[config.mk]
export PLATFORM = asap7
export DESIGN_NAME = gpio_ctrl
export DESIGN_NICKNAME = d
export VERILOG_FILES = /design/src/rtl/gpio_ctrl.sv
export SDC_FILE = /design/constraint.sdc
export NUM_CORES = 1
export LEC_CHECK = 0
export ABC_AREA = 1
export BUFFER_PORTS_ARGS = -buffer_cell BUFx2_ASAP7_75t_R
export CAP_MARGIN = 20
export CORE_MARGIN = 1.5
export CORE_UTILIZATION = 40
export CORNER = WC
export CTS_CLUSTER_DIAMETER = 40
export DETAILED_ROUTE_END_ITERATION = 12
export PLACE_DENSITY_LB_ADDON = 0.12
export SLEW_MARGIN = 10
export SYNTH_ARGS = -nofsm -noshare
export SYNTH_HDL_FRONTEND = slang
export SYNTH_SLANG_ARGS = --single-unit
[constraint.sdc]
# times in ps, capacitances in fF
create_clock -name clk -period 944 [get_ports clk]
set_input_delay 47.2 -clock clk [delete_from_list [all_inputs] [get_ports clk]]
set_output_delay 47.2 -clock clk [all_outputs]
set_load 10 [all_outputs]
[src/rtl/gpio_ctrl.sv]
// rtl/gpio_ctrl.sv - parametrised GPIO with output enables, synchronised and debounced inputs, edge interrupts
module gpio_ctrl #(
    parameter int DW       = 16,
    parameter int SYNC_STG = 2,
    parameter int DB_W     = 4
) (
    input  logic          clk,
    input  logic          rst,
    input  logic          bus_we,
    input  logic          bus_re,
    input  logic [2:0]    bus_addr,
    input  logic [DW-1:0] bus_wdata,
    output logic [DW-1:0] bus_rdata,
    input  logic [DW-1:0] gpio_in,
    output logic [DW-1:0] gpio_out,
    output logic [DW-1:0] gpio_oe,
    output logic          irq
);

    localparam logic [2:0] A_OUT     = 3'd0;
    localparam logic [2:0] A_OE      = 3'd1;
    localparam logic [2:0] A_IN      = 3'd2;
    localparam logic [2:0] A_RISE_EN = 3'd3;
    localparam logic [2:0] A_FALL_EN = 3'd4;
    localparam logic [2:0] A_IRQ     = 3'd5;
    localparam logic [2:0] A_DB_LIM  = 3'd6;
    localparam logic [2:0] A_OUT_TGL = 3'd7;

    logic [DW-1:0]                r_out;
    logic [DW-1:0]                r_oe;
    logic [DW-1:0]                r_rise_en;
    logic [DW-1:0]                r_fall_en;
    logic [DW-1:0]                r_irq_stat;
    logic [DB_W-1:0]              r_db_limit;
    logic [SYNC_STG-1:0][DW-1:0]  r_sync;
    logic [DW-1:0]                r_stable;
    logic [DW-1:0][DB_W-1:0]      r_cnt;
    logic [DW-1:0]                r_rdata;

    logic [DW-1:0]                w_sync;
    logic [DW-1:0]                w_upd;
    logic [DW-1:0]                w_set;
    logic [DW-1:0]                w_clr;
    logic [DW-1:0]                w_rd_mux;

    assign w_sync    = r_sync[SYNC_STG-1];
    assign gpio_out  = r_out;
    assign gpio_oe   = r_oe;
    assign bus_rdata = r_rdata;
    assign irq       = |r_irq_stat;

    always_ff @(posedge clk or negedge rst) begin
        if (!rst) begin
            r_sync <= '0;
        end else begin
            r_sync <= {r_sync[SYNC_STG-2:0], gpio_in};
        end
    end

    // A bit commits when sync has disagreed with stable for DB_LIMIT+1 consecutive cycles.
    always_comb begin
        w_upd = '0;
        for (int i = 0; i < DW; i++) begin
            w_upd[i] = (w_sync[i] != r_stable[i]) && (r_cnt[i] >= r_db_limit);
        end
    end

    always_ff @(posedge clk or negedge rst) begin
        if (!rst) begin
            r_stable <= '0;
            r_cnt    <= '0;
        end else begin
            for (int i = 0; i < DW; i++) begin
                if (w_sync[i] == r_stable[i]) begin
                    r_cnt[i] <= '0;
                end else if (w_upd[i]) begin
                    r_stable[i] <= w_sync[i];
                    r_cnt[i]    <= '0;
                end else begin
                    r_cnt[i] <= r_cnt[i] + 1'b1;
                end
            end
        end
    end

    // Events are qualified by the new level, so enabling never fires on a static level.
    assign w_set = w_upd & ((w_sync & r_rise_en) | (~w_sync & r_fall_en));
    assign w_clr = (bus_we && (bus_addr == A_IRQ)) ? bus_wdata : '0;

    always_ff @(posedge clk or negedge rst) begin
        if (!rst) begin
            r_out      <= '0;
            r_oe       <= '0;
            r_rise_en  <= '0;
            r_fall_en  <= '0;
            r_db_limit <= '0;
            r_irq_stat <= '0;
        end else begin
            r_irq_stat <= (r_irq_stat & ~w_clr) | w_set;
            if (bus_we) begin
                case (bus_addr)
                    A_OUT:     r_out      <= bus_wdata;
                    A_OE:      r_oe       <= bus_wdata;
                    A_RISE_EN: r_rise_en  <= bus_wdata;
                    A_FALL_EN: r_fall_en  <= bus_wdata;
                    A_DB_LIM:  r_db_limit <= DB_W'(bus_wdata);
                    A_OUT_TGL: r_out      <= r_out ^ bus_wdata;
                    default:   ;
                endcase
            end
        end
    end

    always_comb begin
        w_rd_mux = '0;
        case (bus_addr)
            A_OUT:     w_rd_mux = r_out;
            A_OE:      w_rd_mux = r_oe;
            A_IN:      w_rd_mux = r_stable;
            A_RISE_EN: w_rd_mux = r_rise_en;
            A_FALL_EN: w_rd_mux = r_fall_en;
            A_IRQ:     w_rd_mux = r_irq_stat;
            A_DB_LIM:  w_rd_mux = DW'(r_db_limit);
            default:   w_rd_mux = '0;
        endcase
    end

    always_ff @(posedge clk or negedge rst) begin
        if (!rst) begin
            r_rdata <= '0;
        end else if (bus_re) begin
            r_rdata <= w_rd_mux;
        end
    end

endmodule

==> metrics.cfg, run 1 <==
[logic_synthesis]
avgSynthCellArea_um2=0.131
ys_seq_elements=212
synth_top_cell_by_area=DFFASRHQNx1
syn_inst=1579
yosys.area.top_type_share_pct=38.8
async_flop_share_pct=100
ys.flop_type=DFFASRHQNx1
ys_top_cells_by_count=NOR2x1, INVx1, NAND2x1, DFFASRHQNx1
synth_area_um2=207
yosysWarningCount=1
synth_seq_area_share_pct=38.8
ys_top_cells_by_area=DFFASRHQNx1, NOR2x1, NAND2x1, INVx1, XOR2x2
synth_cell_types=29
synth.most_common_cell=NOR2x1

[setup_path]
crit_path_start_kind=flip-flop
rr_worst_depth=8
crit_fanout=14
cp.required_ps=1021
critical_path_arrival_ps=581
crit_type=reg -> reg
end_kind=flip-flop

[grt]
grt_first_pass_wirelength_um=6840
overflow=0
grt_max_degree=76
grt_util_all_layers_pct=8.00
grt_pass1_vias=12100

[floorplanning]
dieWidth_um=25.8
die-area_um2=663
ios=88
rows=83
coreArea_um2=509
fp.dieH_um=25.8
initial_core_util_pct=40.7

[timing]
period_share_pct=53.4
tightestPinTransition_ps=285
fin_skew_ps=10.8
setup_viol=0
hold_viol_final=2
min_period_ps=504
fin_tns_setup_ps=0
rsz0062_at_grt=false
hold_ws_ps=-6.48
fmax_mhz=1990
relSlewSlack_pct=11.0
finalMaxSlewViolations=0
worst_slack_ps=440

[min_path]
hp-class=in -> async

[cts]
cts_root_buf=BUFx8
clkTransAtPathRegs_ps=21
htree_levels=1
cts_tree=built
clkSinkCount=212
cts_buffer_depth=3
clock_latency_ps=118
cts-hold-fix-buffers=79
cts_setup_buffers=0
numCtsBuffers=15

[routing]
wl_m2_um=2010
routed_wl_um=4420
wl_per_cell_um=2.10
viasPerCell=6.53
via_count=13800
m4_length_um=294
drc=0
wl_m3_um=2030
dr.pass1.iters=3
drt_iter0_markers=227
ant_nets=0

[place]
dp_slack_ps=339
io_buffers=87
dp.cells=2003
gp_congestion=0.554
hpwlAfterDp_um=3230

[run_status]
status=complete, but fails checks
failed_checks=hold timing

[power_and_ir_drop]
p_per_area_mw_per_mm2=3730
leakage_nw=2120
peakVddDrop_v=0.00157
finalPower_w=0.000882

[finish]
nNetsFinal=1973
final_cells=2107
syn2layout_area_growth_pct=14.0
drive_gt1_share_pct=19.8
antenna_cells=0

[job]
max_cap_viol_count=0

==> area by class of cell <==
type | instances | area (um2)
fillers | 2661 | 273
multi-input cells | 1042 | 110
flip-flops and latches | 212 | 80.4
repair buffers | 186 | 14.0
inverters | 265 | 11.6
tie cells | 212 | 9.27
clock buffers | 22 | 5.50
well taps | 166 | 4.84
clock inverters | 2 | 0.160
==> placed cells by master (no fill, tap or decap), types with 2 or more instances in the layout <==
master,count
AND2x2,4
AND4x1,2
AO21x1,84
AO22x1,15
AOI21x1,64
BUFx16f,12
BUFx2,178
BUFx3,4
BUFx5,2
BUFx8,11
DFFASRHQNx1,212
INVx1,261
INVx2,4
NAND2x1,233
NAND2x2,3
NAND3x1,39
NOR2x1,298
NOR3x1,26
OA21x2,32
OAI21x1,85
OAI22x1,5
OR2x2,15
OR3x1,17
OR4x1,2
TIEHIx1,212
XNOR2x2,48
XOR2x2,66
==> per-layer routing <==
metal  vias to the layer above  global-route usage (%)  part of all wire, %
M2                        7830                    21.1                   46
M5                           0                    1.27                  1.8
M4                          64                    1.40                  6.7
M1                        5314                       -                    -
M7                           -                       0                    0
M6                           0                       0                    0
M3                         561                    15.3                   46
==> power by group <==
group          internal, W  switching [W]
sequential        0.000241      0.0000553
combinational     0.000166       0.000247
clock            0.0000945      0.0000757
total             0.000502       0.000378
==> sequential cells by signal, summed over array words and instances, names as in the netlist <==
| name | count |
|---|---|
| bus_rdata | 16 |
| gpio_oe | 16 |
| gpio_out | 16 |
| r_cnt | 64 |
| r_db_limit | 4 |
| r_fall_en | 16 |
| r_irq_stat | 16 |
| r_rise_en | 16 |
| r_stable | 16 |
| r_sync | 16 |
| w_sync | 16 |
==> logic make-up (layout without fill, tap and decap cells) <==
family	Yosys count	after routing	synth area share, %
compound gates	287	287	14.9
buf+inv	324	475	7.93
xor+xnor	114	114	8.82
simple gates	641	641	29.5
flops	212	212	38.8
other cells	1	212	0.0211
==> worst max-delay path: stages, from the launching register on <==
cell	delay, ps
DFFASRHQNx1	108
INVx2	71
BUFx2	88
NOR2x1	40
INVx1	25
OAI21x1	21
AOI21x1	37
NAND2x1	43
NOR2x1	23
==> path summary, 6_finish.rpt <==
| check | startpoint | to | slack [ps] |
|---|---|---|---|
| min in group clk | bus_wdata[0] | r_fall_en[0] | 7 |
| worst max-delay path | r_db_limit[3] | r_cnt[56] | 440 |
| worst max register to register | r_db_limit[3] | r_cnt[56] | 440 |
| worst min register to register | r_sync[11] | w_sync[11] | 63 |
| worst min-delay path | rst | r_fall_en[13] | -6 |
| max in group asynchronous | rst | r_cnt[25] | 842 |
==> stage by stage <==
| stage | utilization, % | instance area, um2 |
|---|---|---|
| floorplan | - | 216 |
| global placement | 44.1 | 225 |
| detailed placement | 44.1 | 225 |
| CTS | 46.3 | 236 |
| global route | 46.3 | 236 |
| finish | 46.3 | 236 |
No activity file was read; power rests on OpenSTA's default activity.
==> inputs of run 2 (changes only) <==
==> constraint.sdc (replaced) <==
# times in ps, capacitances in fF
create_clock -name clk -period 500 [get_ports clk]
set_input_delay 25 -clock clk [delete_from_list [all_inputs] [get_ports clk]]
set_output_delay 25 -clock clk [all_outputs]
set_load 10 [all_outputs]
==> metrics.cfg, run 2 (synthesized netlist as in run 1, its figures left out) <==
[floorplanning]
rows=83  ; unchanged
die-area_um2=663  ; unchanged
ios=88  ; unchanged
dieWidth_um=25.8  ; unchanged
coreArea_um2=509  ; unchanged
fp.dieH_um=25.8  ; unchanged
initial_core_util_pct=40.7  ; unchanged

[setup_path]
end_kind=output port
path_buf_inv=1  ; -2
crit_fanout=3  ; -11
crit_type=reg -> out
cpMaxStageDelayCell=DFFASRHQNx1
cpPeakStageDelay_ps=101  ; -7 ps
cp.depth=4  ; -4
rrSetupSlack_ps=74  ; -367 ps
cp.required_ps=475  ; -546 ps
reg2reg_to=r_cnt[33]
r2r_start=r_db_limit[3]
rr_worst_depth=8  ; unchanged
crit_path_start=r_irq_stat[14]
path_cells=AND4x1 -> NAND2x1 -> OR3x1 -> BUFx2
cp-endpoint=irq
critical_path_arrival_ps=418  ; -163 ps
crit_path_start_kind=flip-flop
critical-path-top-delay-family=simple AND/OR/NAND/NOR gates

[cts]
clkSinkCount=212  ; unchanged
cts_setup_buffers=0  ; unchanged
clock_latency_ps=121  ; +3 ps
clkTransAtPathRegs_ps=22  ; about the same
numCtsBuffers=16  ; +1
cts_buffer_depth=3  ; unchanged
cts_root_buf=BUFx8
cts_tree=built
htree_levels=1  ; unchanged

[place]
gp_congestion=0.545  ; -1.6%
io_buffers=87  ; unchanged
hpwlAfterDp_um=3220  ; -0.54%

[finish]
seq_area_um2=80.4  ; unchanged
final_common_cell=NOR2x1
layout_common_cells=NOR2x1, INVx1, NAND2x1
final_util_pct=47.2  ; +0.90 points
antenna_cells=0  ; unchanged
largest_reg_flops=64  ; unchanged
drive_gt1_share_pct=21.8  ; +2.0 points
multiInputGateArea_um2=110  ; unchanged
nNetsFinal=2019  ; +2.3%
fillers=2758  ; +3.6%
regMostFlops=r_cnt
syn2layout_area_growth_pct=16.2

[timing]
fin_skew_ps=10.2  ; -0.588 ps
hold_viol_final=0  ; -2
tightestPinTransition_ps=261  ; -23.7 ps
setup_viol=0  ; unchanged
period_share_pct=88.6
relSlewSlack_pct=18.4  ; +7.4 points
fin_tns_setup_ps=0  ; unchanged
finalMaxSlewViolations=0  ; unchanged
rsz0062_at_grt=false
min_period_ps=443
fmax_mhz=2260

[routing]
ant_nets=0  ; unchanged
drt_iter0_markers=219  ; -3.5%
via_count=13900  ; +0.98%
wl_per_cell_um=2.05  ; -2.3%
routed_wl_um=4420  ; unchanged
drc=0  ; unchanged
viasPerCell=6.45  ; -1.3%
dr.pass1.iters=4  ; +1

[grt]
grt_max_degree=77  ; +1.3%
grt_pass1_vias=12400  ; +2.1%
overflow=0  ; unchanged
grt_util_all_layers_pct=7.95  ; -0.058 points
grt_first_pass_wirelength_um=6840  ; about the same

[min_path]
hp-class=in -> reg
hold-path-cell-count=5

[run_status]
status=complete, no violations

[power_and_ir_drop]
peakVddDrop_v=0.00268  ; +71%
leakage_nw=2190  ; +3.4%
p_per_area_mw_per_mm2=7060  ; +89%

[job]
max_cap_viol_count=0  ; unchanged

==> run 2: cell types whose count changed in the layout (fill, tap and decap cells not counted) <==
cell,before,now
BUFx16f,12,14
INVx3,1,0
BUFx3,4,11
BUFx10,0,3
BUFx6f,1,2
CKINVDCx5p33,0,1
INVx5,0,1
BUFx2,178,215
BUFx5,2,4
BUFx8,11,7
==> run 2: worst min-delay path by stage <==
stage	from	to
6_report	bus_wdata[13]	gpio_out[13]
3_3_place_gp	gpio_in[7]	r_sync[7]
5_1_grt	bus_wdata[3]	gpio_out[3]
2_1_floorplan	rst	bus_rdata[0]
4_1_cts	bus_wdata[0]	gpio_out[0]
3_5_place_dp	gpio_in[5]	r_sync[5]
==> run 2: cell type report <==
type,instances,area share [%]
tap,166,2.01
clock buffer,25,2.57
multi-input combinational,1042,45.8
inverter,265,4.84
sequential,212,33.4
clock inverter,3,0.212
timing repair buffer,231,7.28
tie,212,3.85
==> run 2: through the flow <==
stage	hold slack, ps	std cells	instance area [um2]	power (W)	setup WS [ps]
6_report	4.78	2156	241	0.00170	56.9
5_1_grt	0.0406	2156	241	0.00177	41.1
4_1_cts	0.220	2154	241	0.00171	47.0
3_5_place_dp	31.9	2015	226	0.00134	85.4
3_3_place_gp	31.7	2015	226	0.00133	91.5
2_1_floorplan	-3.25	1790	216	0.00122	98.9
==> run 2: power breakdown <==
group	leakage, nW	total (W)	internal [W]	switching (W)
combinational	1580	0.000786	0.000320	0.000464
clock	136	0.000352	0.000203	0.000149
sequential	473	0.000560	0.000455	0.000105
total	2190	0.00170	0.000978	0.000718
==> run 2: routing by layer <==
layer / wire (um) / vias up / track usage (%) / share of wire (%)
M1: - / 5409 / - / -
M2: 2000 / 7908 / 21.0 / 45
M3: 2060 / 527 / 15.4 / 47
M4: 279 / 60 / 1.14 / 6.3
M5: 74 / 0 / 1.27 / 1.7
M6: 0 / 0 / 0 / 0
M7: 0 / - / 0 / 0
==> run 2: repair_timing <==
| item | 4_1_cts | 5_1_grt |
|---|---|---|
| endpoints found under the setup margin | 0 | 0 |
| hold buffers | 111 | 2 |
| endpoints found under the hold margin | 178 | 2 |
==> run 2: worst min-delay path: cells and delay by family <==
family	cells	cell delay, ps
buffers and inverters	2	47
AOI/OAI and AO/OA	2	42
xor gates and xnor gates	1	33
==> inputs of run 3 (changes only) <==
--- a/config.mk
+++ b/config.mk
@@ -13,7 +13,7 @@
 export CORNER = WC
 export CTS_CLUSTER_DIAMETER = 40
 export DETAILED_ROUTE_END_ITERATION = 12
-export PLACE_DENSITY_LB_ADDON = 0.12
+export PLACE_DENSITY = 0.61
 export SLEW_MARGIN = 10
 export SYNTH_ARGS = -nofsm -noshare
 export SYNTH_HDL_FRONTEND = slang
==> metrics.cfg, run 3 (synthesized netlist as in run 1, its figures left out) <==
[grt]
grt_util_all_layers_pct=7.84  ; -0.11 points
grt_pass1_vias=12500  ; +0.85%
grt_first_pass_wirelength_um=6790  ; -0.72%
grt_max_degree=74  ; -3.9%
overflow=0  ; unchanged
m4_usage_pct=1.25  ; +0.11 points
busiest_layer=M2
m2_usage_pct=20.6  ; -0.44 points
grtUsagem3_pct=15.2  ; -0.12 points

[run_status]
failed_checks=hold timing
status=complete, but fails checks

[setup_path]
crit_path_start_kind=flip-flop
crit_type=reg -> out
path_buf_inv=1  ; unchanged
end_kind=output port
crit_fanout=3  ; unchanged
critical_path_arrival_ps=419  ; about the same
cpPeakStageDelay_ps=105  ; +4 ps
cp.required_ps=475  ; about the same
cpMaxStageDelayCell=DFFASRHQNx1
critical-path-top-delay-family=simple AND/OR/NAND/NOR gates
path_cells=AND4x1 -> NAND2x1 -> OR3x1 -> BUFx2

[floorplanning]
fp.dieH_um=25.8  ; unchanged
dieWidth_um=25.8  ; unchanged
die-area_um2=663  ; unchanged
coreArea_um2=509  ; unchanged
rows=83  ; unchanged
initial_core_util_pct=40.7  ; unchanged
ios=88  ; unchanged

[timing]
fin_skew_ps=10.6  ; +0.405 ps
hold_viol_final=2  ; +2
hold_ws_ps=-1.02  ; -5.80 ps
setup_viol=0  ; unchanged
period_share_pct=88.8  ; +0.17 points
rsz0062_at_grt=false
relSlewSlack_pct=25.6  ; +7.2 points
finalMaxSlewViolations=0  ; unchanged
fin_tns_setup_ps=0  ; unchanged
min_period_ps=444  ; +0.841 ps
tightestPinTransition_ps=238  ; -22.9 ps
fmax_mhz=2250  ; -0.19%
worst_slack_ps=56.1  ; -0.841 ps

[finish]
syn2layout_area_growth_pct=15.5
regMostFlops=r_cnt
layout_common_cells=NOR2x1, INVx1, NAND2x1
antenna_cells=0  ; unchanged
fillers=2652  ; -3.8%
final_common_cell=NOR2x1
nNetsFinal=2014  ; -0.25%
drive_gt1_share_pct=21.5  ; -0.28 points
fin_area_um2=239  ; -0.61%
largest_reg_flops=64  ; unchanged

[power_and_ir_drop]
p_per_area_mw_per_mm2=6870  ; -2.6%
finalPower_w=0.00164  ; -3.2%
peakVddDrop_v=0.00379  ; +42%
leakage_nw=2170  ; -1.1%

[place]
place_area_um2=226  ; +0.22%
dp_slack_ps=75.2  ; -10.2 ps
hpwlAfterDp_um=3170  ; -1.3%
gp_congestion=0.574  ; +5.3%
io_buffers=87  ; unchanged

[min_path]
hp-class=in -> async

[routing]
wl_per_cell_um=2.01  ; -1.7%
wl_m2_um=1900  ; -5.1%
via_count=13900  ; -0.014%
ant_nets=0  ; unchanged
routed_wl_um=4330  ; -2.0%
viasPerCell=6.47  ; +0.31%
dr.pass1.iters=4  ; unchanged
m4_length_um=325  ; +16%
drc=0  ; unchanged
drt_iter0_markers=222  ; +1.4%
wl_m3_um=2030  ; -1.5%

[cts]
cts_tree=built
cts_root_buf=BUFx8
clkSinkCount=212  ; unchanged
numCtsBuffers=15  ; -1
cts_buffer_depth=3  ; unchanged
htree_levels=1  ; unchanged
clkTransAtPathRegs_ps=22  ; about the same
clock_latency_ps=118  ; -3 ps

[job]
max_cap_viol_count=0  ; unchanged

-- run 3: per-stage QoR --
stage               hold slack (ps)  util (%)  cells
finish                        -1.02      47.0   2149
global placement               31.7      44.4   2017
CTS                          0.0898      46.9   2148
detailed placement             31.9      44.4   2017
global route                  0.194      47.0   2149
floorplan                     -3.25         -   1790
-- run 3: final cells by class --
type | count | area [um2] | share of cell area (%)
clock buffer | 17 | 4.52 | 1.89
multi-input combinational | 1042 | 110 | 46.1
inverter | 265 | 11.6 | 4.87
timing repair buffer | 227 | 17.6 | 7.35
tap | 166 | 4.84 | 2.02
tie | 212 | 9.27 | 3.88
sequential | 212 | 80.4 | 33.6
clock inverter | 8 | 0.671 | 0.280
-- run 3: worst paths after layout --
kind	from	end	slack, ps	depth (start not counted)
max in group asynchronous	rst	bus_rdata[12]	420	4
max reg2reg	r_db_limit[3]	r_cnt[48]	63	6
min	rst	r_sync[2]	-1	4
max	r_irq_stat[14]	irq	56	4
min in group clk	bus_wdata[7]	r_fall_en[7]	2	4
min reg2reg	r_sync[13]	w_sync[13]	65	1
-- run 3: tightest hold or removal path, stage by stage --
cell	delay, ps
BUFx2	19
BUFx2	23
BUFx8	35
BUFx6f	53
-- run 3: power by group --
group | switching (W) | leakage (nW) | internal [W]
Sequential | 0.000102 | 473 | 0.000455
Combinational | 0.000464 | 1590 | 0.000320
Clock | 0.000147 | 107 | 0.000153
Total | 0.000713 | 2170 | 0.000928
-- run 3: repair_timing --
item                      CTS  global route
hold endpoints to repair  168             1
setup buffers               0             0
hold buffers              106             1
-- run 3: metal layers --
layer,share of wire (%),up-vias
M7,0,-
M6,0,0
M5,1.7,0
M4,7.5,62
M3,47,611
M2,44,7832
M1,-,5397
